--- config.mk ---
export PLATFORM = asap7
export DESIGN_NAME = vec_mem_sequencer
export DESIGN_NICKNAME = d
export VERILOG_FILES = /design/src/rtl/vec_mem_pkg.sv /design/src/rtl/vec_lat_pipe.sv /design/src/rtl/vec_mem_sequencer.sv
export SDC_FILE = /design/constraint.sdc
export NUM_CORES = 1
export LEC_CHECK = 0
export ABC_AREA = 0
export BUFFER_PORTS_ARGS = -buffer_cell BUFx2_ASAP7_75t_R
export CAP_MARGIN = 15
export CORE_ASPECT_RATIO = 0.7
export CORE_MARGIN = 3
export CORE_UTILIZATION = 40
export CORNER = TC
export CTS_CLUSTER_SIZE = 14
export DETAILED_ROUTE_END_ITERATION = 8
export MAX_ROUTING_LAYER = M5
export PLACE_DENSITY = 0.7
export SYNTH_ARGS = -nofsm -noshare
export SYNTH_HDL_FRONTEND = slang
export SYNTH_SLANG_ARGS = --single-unit
--- constraint.sdc ---
# times in ps, capacitances in fF
create_clock -name clk -period 1080 [get_ports clk]
set_input_delay 216 -clock clk [delete_from_list [all_inputs] [get_ports clk]]
set_output_delay 216 -clock clk [all_outputs]
set_load 5 [all_outputs]
--- src/rtl/vec_mem_pkg.sv ---
// Shared constants for the vector MEM-stage sequencer: FSM state encoding and default sizes.
package vec_mem_pkg;

    localparam int ADDR_W   = 32;
    localparam int VLEN_MAX = 8;
    localparam int IDX_W    = 3;
    localparam int MEM_LAT  = 2;

    localparam logic [1:0] IDLE  = 2'd0;
    localparam logic [1:0] ISSUE = 2'd1;
    localparam logic [1:0] DRAIN = 2'd2;
    localparam logic [1:0] DONE  = 2'd3;

endpackage

--- src/rtl/vec_lat_pipe.sv ---
// Fixed-depth valid+index shift pipeline with synchronous clear; the tail stage is the
// element whose data returns this cycle.
module vec_lat_pipe import vec_mem_pkg::*; #(
    parameter int DEPTH    = MEM_LAT,
    parameter int IDX_BITS = IDX_W
) (
    input  logic                clk,
    input  logic                clear_i,
    input  logic                push_vld_i,
    input  logic [IDX_BITS-1:0] push_idx_i,
    output logic                out_vld_o,
    output logic [IDX_BITS-1:0] out_idx_o,
    output logic                pending_o
);

    logic [DEPTH-1:0]    vld_q;
    logic [IDX_BITS-1:0] idx_q [DEPTH];

    // NOTE: the index array is cleared too, so wb_idx reads 0 after reset instead of stale lanes.
    always_ff @(posedge clk) begin
        if (clear_i) begin
            vld_q <= '0;
            for (int i = 0; i < DEPTH; i++) idx_q[i] <= '0;
        end else begin
            vld_q[0] <= push_vld_i;
            idx_q[0] <= push_vld_i ? push_idx_i : '0;
            for (int i = 1; i < DEPTH; i++) begin
                vld_q[i] <= vld_q[i-1];
                idx_q[i] <= idx_q[i-1];
            end
        end
    end

    assign out_vld_o = vld_q[DEPTH-1];
    assign out_idx_o = idx_q[DEPTH-1];

    // Entries still in flight after this cycle's tail leaves.
    always_comb begin
        pending_o = 1'b0;
        for (int i = 0; i < DEPTH - 1; i++) pending_o = pending_o | vld_q[i];
    end

endmodule

--- src/rtl/vec_mem_sequencer.sv ---
// Vector MEM-stage controller: expands one strided load/store into per-element memory
// requests, stalls the pipeline while running and flags returning load elements.
module vec_mem_sequencer #(
    parameter int ADDR_W   = vec_mem_pkg::ADDR_W,
    parameter int VLEN_MAX = vec_mem_pkg::VLEN_MAX,
    parameter int IDX_W    = vec_mem_pkg::IDX_W,
    parameter int MEM_LAT  = vec_mem_pkg::MEM_LAT
) (
    input  logic              clk,
    input  logic              rst,
    input  logic              start,
    input  logic              is_store,
    input  logic [7:0]        base_addr,
    input  logic [3:0]        stride,
    input  logic [IDX_W:0]    vlen,
    input  logic              mem_ready,
    output logic              busy,
    output logic              mem_req,
    output logic              mem_wr,
    output logic [ADDR_W-1:0] mem_addr,
    output logic [IDX_W-1:0]  elem_idx,
    output logic              wb_valid,
    output logic [IDX_W-1:0]  wb_idx,
    output logic              done
);

    import vec_mem_pkg::*;

    localparam logic [IDX_W:0] VLEN_CAP = (IDX_W+1)'(VLEN_MAX);

    logic [1:0]        state_q,  state_d;
    logic [ADDR_W-1:0] addr_q,   addr_d;
    logic [IDX_W-1:0]  idx_q,    idx_d;
    logic [IDX_W:0]    vlen_q,   vlen_d;
    logic [3:0]        stride_q, stride_d;
    logic              store_q,  store_d;

    logic [IDX_W:0] vlen_clamped;
    logic           accept;
    logic           last_elem;
    logic           lat_pending;

    assign vlen_clamped = (vlen > VLEN_CAP) ? VLEN_CAP : vlen;
    assign accept       = (state_q == ISSUE) && mem_ready;
    assign last_elem    = ({1'b0, idx_q} == vlen_q - (IDX_W+1)'(1));

    // NOTE: every next-state variable gets a default first, so no path leaves one unassigned (no latches).
    always_comb begin
        state_d  = state_q;
        addr_d   = addr_q;
        idx_d    = idx_q;
        vlen_d   = vlen_q;
        stride_d = stride_q;
        store_d  = store_q;
        case (state_q)
            IDLE: begin
                if (start) begin
                    store_d  = is_store;
                    vlen_d   = vlen_clamped;
                    stride_d = stride;
                    if (vlen_clamped == '0) begin
                        state_d = DONE;
                    end else begin
                        state_d = ISSUE;
                        addr_d  = {{(ADDR_W-8){1'b0}}, base_addr};
                        idx_d   = '0;
                    end
                end
            end
            ISSUE: begin
                if (accept) begin
                    addr_d = addr_q + {{(ADDR_W-4){1'b0}}, stride_q};
                    idx_d  = idx_q + IDX_W'(1);
                    if (last_elem) state_d = store_q ? DONE : DRAIN;
                end
            end
            DRAIN:   if (!lat_pending) state_d = DONE;
            DONE:    state_d = IDLE;
            default: state_d = IDLE;
        endcase
    end

    // NOTE: state registers use non-blocking assignments so all flops update from pre-edge values.
    always_ff @(posedge clk) begin
        if (rst) begin
            state_q  <= IDLE;
            addr_q   <= '0;
            idx_q    <= '0;
            vlen_q   <= '0;
            stride_q <= '0;
            store_q  <= 1'b0;
        end else begin
            state_q  <= state_d;
            addr_q   <= addr_d;
            idx_q    <= idx_d;
            vlen_q   <= vlen_d;
            stride_q <= stride_d;
            store_q  <= store_d;
        end
    end

    // Accepted loads enter here; reset discards everything still in flight.
    vec_lat_pipe #(
        .DEPTH    (MEM_LAT),
        .IDX_BITS (IDX_W)
    ) u_lat_pipe (
        .clk        (clk),
        .clear_i    (rst),
        .push_vld_i (accept && !store_q),
        .push_idx_i (idx_q),
        .out_vld_o  (wb_valid),
        .out_idx_o  (wb_idx),
        .pending_o  (lat_pending)
    );

    assign busy     = (state_q != IDLE);
    assign mem_req  = (state_q == ISSUE);
    assign mem_wr   = mem_req & store_q;
    assign mem_addr = addr_q;
    assign elem_idx = idx_q;
    assign done     = (state_q == DONE);

endmodule

== Word-level counts from Yosys, hierarchy flattened ==
Memories as Yosys holds them, arrays and structs flattened.
Cells that the tools add are included.
Cells by class
  reduce and logical (&&, ||, !) cells: 10
  bitwise gates (word level): 3
  add/sub/neg operators: 3
  muxes and demuxes: 22
  magnitude comparators: 1
  equality and inequality tests: 9
Operators by type and width (number)
  $mux W32: 3
  $pmux W32 S2: 1
  $add A32 B4 Y32: 1
  $mux W3: 6
  $mux W2: 5
  $pmux W2 S4: 1
  $reduce_and A4 Y1: 2
  $ne A2 B2 Y1 const B: 3
  $pmux W3 S2: 1
  $eq A2 B2 Y1 const B: 2
  $eq A3 B4 Y1: 1
  $gt A4 B4 Y1 const B: 1
  $logic_not A4 Y1: 1
  $mux W1: 4
  $mux W4: 1
  $ne A2 B1 Y1 const B: 2
  $reduce_bool A2 Y1: 2
  $sub A4 B1 Y4 const B: 1
  $add A3 B1 Y3 const B: 1
  $eq A2 B1 Y1 const B: 1
  $logic_and A1 B1 Y1: 2
  $logic_not A2 Y1: 1
  $or A1 B1 Y1: 2
  $reduce_and A2 Y1: 1
  other kinds (2): 2
Word-level totals
  memories: 1
  bits in writable memories: 6
  register bits after elaboration: 48
  bits of input ports: 21
  output and inout port bits: 43
  logic and storage cells: 56
Memories
  u_lat_pipe.idx_q: depth 2, width 3, read ports 2, clocked after memory_dff 0, write ports 2, RTL line vec_lat_pipe.sv:17  | logic [IDX_BITS-1:0] idx_q [DEPTH];

== Logic depth before layout (Yosys ltp) ==
Gate-level depths: netlist (run 1).
  depth after elaboration: 6
  gate-level depth with buffers: 10
  mapped depth without buffers: 9

== Cells and area by module ==
Synthesis (run 1) repeated with hierarchy kept, for this count alone.
Unflattened totals
  cells, all modules: 343
  area, all modules: 43.215 um^2
Modules (own cells, without submodules)
  vec_mem_sequencer: sequential area each 13.414 um^2, instances 1, cells each 318, area each 39.512 um^2
  vec_lat_pipe: sequential area each 2.333 um^2, instances 1, cells each 25, area each 3.703 um^2

== Worst setup path after synthesis (run 1) ==
No wires, ideal clock.
  kind: input-to-reg
  start point: input vlen[0]
  end point: register addr_q[21] (netlist: mem_addr[21])
  slack: 651.5 ps
  stages on the path: 6
  arrival time: 411.0 ps
  path buffers: 1
  library setup time: 17.4 ps
  data required time: 1062.6 ps
  cells stage by stage: OR5x1 NAND3x2 BUFx3 OR3x1 XNOR2x1 AND2x2
On the way
  word-level cells in the longest chain between the ends: 5
Ends and longest elaborated chain
  from (decl): RTL line vec_mem_sequencer.sv:15  | input logic [IDX_W:0] vlen,
  $gt A4 B4 Y1: RTL line vec_mem_sequencer.sv:43  | assign vlen_clamped = (vlen > VLEN_CAP) ? VLEN_CAP : vlen;
  $mux W4 *: RTL line vec_mem_sequencer.sv:43
  $logic_not A4 Y1 *: RTL line vec_mem_sequencer.sv:61  | if (vlen_clamped == '0) begin
  $ne A2 B2 Y1 (no line) *
  $reduce_and A4 Y1 (no line) *
  to (signal assigned): RTL line vec_mem_sequencer.sv:94  | addr_q <= addr_d;
  to (decl): RTL line vec_mem_sequencer.sv:32  | logic [ADDR_W-1:0] addr_q, addr_d;
Mark *: on every way between the ends. The rest lies on a longest branch, timed or not.
A chain may end at the register's enable or synchronous reset.

== Final worst setup path (run 1) ==
  start point: register state_q[1]
  end point: output mem_req
On the way
  word-level cells in the longest chain between the ends: 1
Ends and longest elaborated chain
  from (decl): RTL line vec_mem_sequencer.sv:31  | logic [1:0] state_q, state_d;
  from (signal assigned): RTL line vec_mem_sequencer.sv:93  | state_q <= state_d;
  $eq A2 B1 Y1: RTL line vec_mem_sequencer.sv:117  | assign mem_req = (state_q == ISSUE);
  to (decl): RTL line vec_mem_sequencer.sv:18  | output logic mem_req,
No other way between the ends.

==> flow_metrics.py, run 1 <==
metrics = {
    "global_routing": {
        "grt_usage_pct": 5.49,
        "gr-total-overflow": 0,
        "grt_pass1_vias": 2714,
        "grt_pass1_wl_mm": 1.45,
        "grt_start_max_net_pins": 28,
    },
    "yosys": {
        "synth_cells": 323,
        "synth_cell_types": 41,
        "syn_nets": 345,
        "synth_seq_cells": 54,
        "syn_area_per_cell_um2": 0.130,
        "synth_warnings": 1,
        "synthFlopType": "DFFHQNx1",
        "async_reset_ff_share_pct": 0,
        "synth_area_um2": 42.0,
        "synth-seq-area-share_pct": 37.5,
    },
    "routing": {
        "routedLengthm2_um": 367,
        "drc": 0,
        "routed.top_layer": "M5",
        "dr_wl_m4_um": 95,
        "antenna_left": 0,
        "post_drt_wl_per_cell_um": 2.12,
        "firstDrtPassIters": 4,
        "viasPerCell": 6.67,
        "routed_wl_um": 932,
        "num_vias": 2928,
        "first_iter_violations": 33,
        "wl_m3_um": 419,
    },
    "setup_path": {
        "path_cells": "NAND2x1 -> INVx1 -> BUFx2",
        "worstSetupStartpointType": "flip-flop",
        "cp_slowest_cell": "DFFHQNx1",
        "required_ps": 864,
        "cp_max_fo": 13,
        "cp-end-kind": "output pin",
        "slowest_delay_ps": 105,
        "worstSetupPathType": "reg2out",
        "cp.arrival_ps": 320,
    },
    "finish": {
        "final_cell_mix": "BUFx2 (63), DFFHQNx1 (54), INVx1 (53), AND2x2 (24), OR4x1 (17)",
        "drive_gt1_share_pct": 38.0,
        "antenna_cells": 0,
        "design_area_um2": 48.2,
        "area_growth_pct": 14.8,
        "fill_cells": 533,
        "final_common_cell": "BUFx2",
        "nets": 400,
    },
    "sta": {
        "hold_violations": 0,
        "setup_violations": 0,
        "slew_viol_final": 0,
        "relSlewSlack_pct": 48.7,
        "fin_tns_setup_ps": 0,
        "fmax_ghz": 1.87,
        "finClkSkew_ps": 4.26,
        "tightest_slew_ps": 164,
        "rsz0062_at_grt": "no",
        "min_period_over_period_pct": 49.6,
        "post-route-min-period_ps": 536,
    },
    "clock_tree": {
        "cts_resized": 0,
        "ctsRootBufferMaster": "BUFx4",
        "clk_pin_slew_ps": 31,
        "clock-sinks": 54,
        "clkLatencyLatePin_ps": 60,
        "hold_buffers": 0,
        "cts_buffers": 5,
        "cts_setup_buffers": 0,
        "cts_htree_levels": 2,
        "cts_tree": "built",
        "clockBufferDepth": 2,
    },
    "floorplanning": {
        "start_util_pct": 42.5,
        "die_area_um2": 266,
        "die_x_um": 18.3,
        "coreArea_um2": 98.9,
        "die_h_um": 14.6,
        "rows": 30,
        "ios": 64,
    },
    "status": {
        "outcome": "finished clean",
    },
    "power": {
        "peakVddDrop_uv": 805,
        "power.density_nw_per_um2": 2670,
        "p_leak_nw": 45.4,
    },
    "place": {
        "port_buffers": 63,
        "place_hpwl_um": 747,
        "gp_congestion": 0.626,
        "placed_cell_area_um2": 47.0,
    },
    "job": {
        "max_cap_violations": 0,
    },
    "hold_path": {
        "hold_path.class": "reg2reg",
    },
}
-- worst max-delay path, delay by kind of cell, from the launching register on --
kind          cells  cell delay, ps
simple gates      1              65
flops             1             105
buf+inv           2              87
-- metrics by stage --
stage / hold slack [ps] / util [%] / instances / power, W / setup slack (ps)
global placement: 49.2 / 47.5 / 431 / 0.0000891 / 574
CTS: 49.2 / 48.8 / 439 / 0.000129 / 548
detailed placement: 49.9 / 47.5 / 431 / 0.0000892 / 572
finish: 49.0 / 48.8 / 439 / 0.000129 / 544
global route: 50.1 / 48.8 / 439 / 0.000132 / 530
floorplan: 48.9 / - / 323 / 0.0000854 / 652
-- final timing paths --
kind	slack, ps	from	cells past startpoint	end
worst min register to register	49	u_lat_pipe.idx_q[0][0]	1	u_lat_pipe.idx_q[0][3]
worst max register to register	665	mem_addr[0]	9	mem_addr[24]
worst min-delay path	49	u_lat_pipe.idx_q[0][0]	1	u_lat_pipe.idx_q[0][3]
worst max-delay path	544	state_q[1]	3	mem_req
-- logic make-up (layout without fill, tap and decap cells) --
family / Yosys count / after routing / synth area share [%]
adder cells (fa/ha/maj): 5 / 5 / 1.73
flip-flops: 54 / 54 / 37.5
AND/OR/NAND/NOR: 121 / 121 / 28.0
AO/OA/AOI/OAI: 50 / 50 / 13.9
buffers and inverters: 68 / 124 / 8.78
XOR/XNOR: 25 / 25 / 10.1
-- power breakdown --
part | internal [W] | switching, W | leakage, nW
Combinational | 0.00000920 | 0.0000127 | 31.7
Sequential | 0.0000617 | 0.00000294 | 11.9
Clock | 0.0000221 | 0.0000200 | 1.75
-- per-layer routing --
layer,global-route usage [%],vias to the layer above
M1,-,1175
M2,9.26,1545
M3,7.90,158
M4,1.87,50
M5,1.53,0
M6,-,0
M7,-,-
-- flip-flops by register name, summed over array words and instances (netlist names) --
register          count
elem_idx              3
mem_addr             32
stride_q              4
vlen_q                4
state_q               2
u_lat_pipe.vld_q      2
u_lat_pipe.idx_q      6
store_q               1
-- Yosys cell counts (6+ instances only) --
master / count / area, um2
AND2x2: 24 / 2.10
AND3x1: 12 / 1.05
AO21x1: 11 / 0.962
BUFx2: 10 / 0.729
DFFHQNx1: 54 / 15.7
INVx1: 53 / 2.32
NAND2x1: 11 / 0.962
NOR2x1: 15 / 1.31
OA211x2: 10 / 1.17
OA21x2: 8 / 0.816
OR3x1: 16 / 1.40
OR4x1: 17 / 1.74
OR5x1: 8 / 0.933
XNOR2x1: 16 / 2.80
XNOR2x2: 6 / 0.962
-- cell type report --
type	instances	area, um2	area share, %
Inverter	53	2.32	4.81
Clock buffer	7	1.15	2.39
Multi-Input combinational cell	201	22.6	46.8
Sequential cell	54	15.7	32.6
Clock inverter	1	0.102	0.212
Tap cell	60	1.75	3.63
Timing Repair Buffer	63	4.59	9.52
Power figures use the tool's default switching activity.
==> inputs of run 2 (changes only) <==
clock period = 560 ps   (was 1080 ps; I/O delays follow)
==> run 2 against run 1 <==
  * Cell count fell by 0.23%
  * Worst hold slack worse by 0.40 ps
  * Die area is the same
==> flow_metrics.py, run 2 (same netlist as run 1, synthesis figures left out) <==
metrics = {
    "setup_path": {
        "worstSetupPathType": "reg2out",
        "required_ps": 448,
        "cp.arrival_ps": 315,
        "worstSetupStartpointType": "flip-flop",
        "cp-end-kind": "output pin",
        "r2r_cells": 9,
        "cp_max_fo": 13,
        "r2r_slack_ps": 146,
    },
    "power": {
        "p_leak_nw": 44.4,
        "power.density_nw_per_um2": 4610,
        "fin_total_pwr_w": 0.000220,
        "peakVddDrop_uv": 1300,
    },
    "clock_tree": {
        "cts_setup_buffers": 0,
        "cts_buffers": 5,
        "hold_buffers": 0,
        "ctsRootBufferMaster": "BUFx4",
        "cts_htree_levels": 2,
        "cts_tree": "built",
        "clock-sinks": 54,
        "clockBufferDepth": 2,
        "clkLatencyLatePin_ps": 59,
        "clk_pin_slew_ps": 29,
        "cts_resized": 0,
    },
    "place": {
        "placed_cells": 431,
        "port_buffers": 63,
        "place_hpwl_um": 753,
        "gp_congestion": 0.614,
        "pre_cts_ws_ps": 148,
    },
    "finish": {
        "final_cell_mix": "BUFx2 (65), DFFHQNx1 (54), INVx1 (53), AND2x2 (24), OR4x1 (17)",
        "final_common_cell": "BUFx2",
        "final_cells": 438,
        "fill_cells": 508,
        "largest_reg_flops": 32,
        "multi_input_area_um2": 22.6,
        "fin_util_pct": 48.2,
        "area_growth_pct": 13.4,
        "nets": 400,
        "regArea_um2": 15.7,
        "antenna_cells": 0,
        "drive_gt1_share_pct": 37.8,
    },
    "sta": {
        "tightest_slew_ps": 168,
        "fin_tns_setup_ps": 0,
        "fmax_ghz": 2.34,
        "hold_violations": 0,
        "finClkSkew_ps": 4.49,
        "relSlewSlack_pct": 47.6,
        "setup_ws_ps": 133,
        "post-route-min-period_ps": 427,
        "min_period_over_period_pct": 76.2,
        "setup_violations": 0,
        "rsz0062_at_grt": "no",
        "slew_viol_final": 0,
    },
    "global_routing": {
        "grt_pass1_vias": 2660,
        "grt_start_max_net_pins": 28,
        "grt_usage_pct": 5.38,
        "grt_pass1_wl_mm": 1.43,
        "gr-total-overflow": 0,
    },
    "routing": {
        "firstDrtPassIters": 4,
        "routedLengthm2_um": 372,
        "dr_wl_m4_um": 89,
        "wl_m3_um": 405,
        "viasPerCell": 6.67,
        "num_vias": 2922,
        "antenna_left": 0,
        "drc": 0,
        "post_drt_wl_per_cell_um": 2.09,
        "first_iter_violations": 64,
        "routed_wl_um": 916,
    },
    "floorplanning": {
        "ios": 64,
        "coreArea_um2": 98.9,
        "rows": 30,
        "start_util_pct": 42.5,
        "die_h_um": 14.6,
        "die_x_um": 18.3,
        "die_area_um2": 266,
    },
    "hold_path": {
        "hold_path.class": "reg2reg",
        "whs_path_depth": 1,
    },
    "job": {
        "max_cap_violations": 0,
    },
    "status": {
        "outcome": "finished clean",
    },
}
-- run 2: cell types whose count changed in the layout (fill, tap and decap cells not counted) --
cell	previous run	this run
BUFx2	63	65
BUFx10	1	0
BUFx24	1	0
INVx5	1	0
-- run 2: worst max-delay path, cell delays in order, from the launching register on --
cell	delay, ps
DFFHQNx1	104
NAND2x1	65
INVx1	44
BUFx2	41
-- run 2: path summary, 6_finish.rpt --
path                                             start                      to
worst min register to register  u_lat_pipe.idx_q[0][0]  u_lat_pipe.idx_q[0][3]
worst max-delay path                        state_q[1]                 mem_req
worst min-delay path            u_lat_pipe.idx_q[0][0]  u_lat_pipe.idx_q[0][3]
worst max register to register             mem_addr[0]            mem_addr[24]
-- run 2: where the power goes --
group | internal, W | switching [W] | leakage, nW | total (W)
Sequential | 0.000119 | 0.00000571 | 11.9 | 0.000125
Combinational | 0.0000177 | 0.0000243 | 31.7 | 0.0000421
Clock | 0.0000199 | 0.0000328 | 0.733 | 0.0000527
-- run 2: area by class of cell --
cell class              count  share of cell area [%]
well taps                  60                    3.67
repair buffers             63                    9.64
inverters                  53                    4.87
clock buffers               7                    1.38
multi-input cells         201                    47.4
flip-flops and latches     54                    33.0
-- run 2: metrics by stage --
stage | hold slack [ps] | cell area, um2
2_1_floorplan | 48.9 | 42.0
3_3_place_gp | 49.2 | 47.0
3_5_place_dp | 49.2 | 47.0
4_1_cts | 48.7 | 47.6
5_1_grt | 50.3 | 47.6
6_report | 48.6 | 47.6
-- run 2: routing by layer --
layer  up-vias  track usage [%]  part of all wire, %
M7           -                -                    0
M6           0                -                    0
M5           0             1.45                  5.2
M4          54             1.70                  9.7
M3         168             7.63                   44
M2        1529             9.36                   41
M1        1171                -                    -
==> inputs of run 3 (changes only) <==
clock period = 415 ps   (was 560 ps; I/O delays follow)
==> run 3 against run 2 <==
  * Power is 61% higher
  * Count of clock-buffer cells in the layout is the same
  * Critical path type unchanged
  * Via count is 2.0% higher
  * Die area did not move
  * Worst setup slack worse by 110 ps
  * Sequential share of layout area is 1.0 points lower
  * Highest routed layer unchanged
  * Worst hold slack worse by 0.56 ps
==> flow_metrics.py, run 3 (same netlist as run 1, synthesis figures left out) <==
metrics = {
    "place": {
        "pre_cts_ws_ps": 28.7,
        "place_hpwl_um": 768,
        "gp_congestion": 0.616,
        "port_buffers": 63,
        "placed_cell_area_um2": 47.4,
    },
    "sta": {
        "finClkSkew_ps": 5.22,
        "relSlewSlack_pct": 61.6,
        "setup_ws_ps": 23.6,
        "post-route-min-period_ps": 391,
        "fmax_ghz": 2.56,
        "hold_violations": 0,
        "fin_tns_setup_ps": 0,
        "setup_violations": 0,
        "rsz0062_at_grt": "no",
        "tightest_slew_ps": 123,
        "slew_viol_final": 0,
        "min_period_over_period_pct": 94.3,
    },
    "routing": {
        "post_drt_wl_per_cell_um": 2.16,
        "drc": 0,
        "antenna_left": 0,
        "viasPerCell": 6.71,
        "routed_wl_um": 960,
        "firstDrtPassIters": 4,
        "first_iter_violations": 88,
        "num_vias": 2981,
    },
    "power": {
        "peakVddDrop_uv": 2240,
        "combPwrFrac_pct": 17.0,
        "power_switching_w": 0.0000961,
        "clkPwrFrac_pct": 35.8,
        "pwr-share-seq_pct": 47.3,
        "p_leak_nw": 46.6,
        "p_int_w": 0.000258,
        "switching_share_pct": 27.2,
        "power.density_nw_per_um2": 7200,
    },
    "global_routing": {
        "grt_usage_pct": 5.58,
        "grt_pass1_vias": 2676,
        "gr-total-overflow": 0,
        "grt_start_max_net_pins": 26,
        "grt_pass1_wl_mm": 1.47,
    },
    "finish": {
        "drive_gt1_share_pct": 38.8,
        "final_cell_mix": "BUFx2 (63), DFFHQNx1 (54), INVx1 (53), AND2x2 (24), OR4x1 (17)",
        "largest_reg_flops": 32,
        "fin_util_pct": 49.7,
        "antenna_cells": 0,
        "design_area_um2": 49.1,
        "final_common_cell": "BUFx2",
        "nets": 405,
        "area_growth_pct": 16.9,
    },
    "setup_path": {
        "reg2reg_from": "mem_addr[0]",
        "r2r_cells": 9,
        "slowest_delay_ps": 84,
        "worstSetupStartpointType": "flip-flop",
        "path_cells": "INVx1 -> NAND2x1 -> INVx1 -> BUFx2",
        "r2r_slack_ps": 26,
        "timing.rr.end": "mem_addr[24]",
        "cp-end-kind": "output pin",
        "cp_max_fo": 7,
        "worstSetupPathType": "reg2out",
        "cp_common_cell": "INVx1",
        "cp.arrival_ps": 308,
        "required_ps": 332,
        "cp_slowest_cell": "DFFHQNx1",
    },
    "floorplanning": {
        "die_h_um": 14.6,
        "rows": 30,
        "die_area_um2": 266,
        "coreArea_um2": 98.9,
        "ios": 64,
        "start_util_pct": 42.5,
        "die_x_um": 18.3,
    },
    "clock_tree": {
        "clk_pin_slew_ps": 33,
        "cts_setup_buffers": 0,
        "cts_tree": "built",
        "cts_htree_levels": 2,
        "clock-sinks": 54,
        "hold_buffers": 0,
        "cts_buffers": 5,
        "ctsRootBufferMaster": "BUFx4",
        "clockBufferDepth": 2,
        "cts_resized": 0,
        "clkLatencyLatePin_ps": 62,
    },
    "status": {
        "outcome": "finished clean",
    },
    "hold_path": {
        "min_from": "u_lat_pipe.idx_q[0][0]",
        "hold_path.class": "reg2reg",
        "holdPathEnd": "u_lat_pipe.idx_q[0][3]",
        "whs_path_depth": 1,
    },
    "job": {
        "max_cap_violations": 0,
    },
}
run 3: changes by cell type in the layout (fill, tap and decap cells not counted):
cell,before,now
BUFx2,65,63
CKINVDCx5p33,0,1
BUFx24,0,2
BUFx3,0,5
run 3: worst max path at each step:
| stage | startpoint | end | slack, ps | depth (start not counted) |
|---|---|---|---|---|
| 2_1_floorplan | mem_addr[1] | mem_addr[14] | 32 | 9 |
| 3_3_place_gp | mem_addr[0] | mem_addr[24] | 31 | 9 |
| 3_5_place_dp | mem_addr[0] | mem_addr[24] | 29 | 9 |
| 4_1_cts | state_q[0] | mem_req | 27 | 4 |
| 5_1_grt | state_q[0] | mem_req | 12 | 4 |
| 6_report | state_q[0] | mem_req | 24 | 4 |
run 3: metal layers:
metal / vias up / track usage [%] / part of all wire, % / wire length, um
M7: - / - / 0 / 0
M6: 0 / - / 0 / 0
M5: 0 / 1.49 / 5.0 / 48
M4: 48 / 1.72 / 9.3 / 89
M3: 188 / 8.09 / 45 / 432
M2: 1560 / 9.56 / 41 / 389
M1: 1185 / - / - / -
run 3: power by group through the flow:
| stage | logic (W) | clock network (W) | registers, W |
|---|---|---|---|
| after global placement | 0.0000599 | 0 | 0.000174 |
| final | 0.0000600 | 0.000126 | 0.000167 |
| after global routing | 0.0000632 | 0.000132 | 0.000168 |
| after CTS | 0.0000603 | 0.000128 | 0.000167 |
| after floorplan | 0.0000489 | 0 | 0.000173 |
| after detailed placement | 0.0000601 | 0 | 0.000174 |
run 3: stage by stage:
| step | total power (W) | hold WS (ps) | std cells |
|---|---|---|---|
| global route | 0.000363 | 46.5 | 444 |
| detailed placement | 0.000234 | 49.6 | 436 |
| CTS | 0.000356 | 48.3 | 444 |
| global placement | 0.000234 | 49.3 | 436 |
| finish | 0.000354 | 48.0 | 444 |
| floorplan | 0.000222 | 48.9 | 323 |
run 3: critical path, delay by kind of cell (launching register included):
kind | cells | cell delay (ps)
DFF | 1 | 84
buffers and inverters | 3 | 116
and+or+nand+nor | 1 | 45
run 3: area by class of cell:
type / instances / area, um2
clock inverter: 1 / 0.321
fill: 531 / 49.7
multi-input combinational: 201 / 22.6
tap: 60 / 1.75
sequential: 54 / 15.7
inverter: 53 / 2.32
clock buffer: 7 / 1.39
timing repair buffer: 68 / 5.03
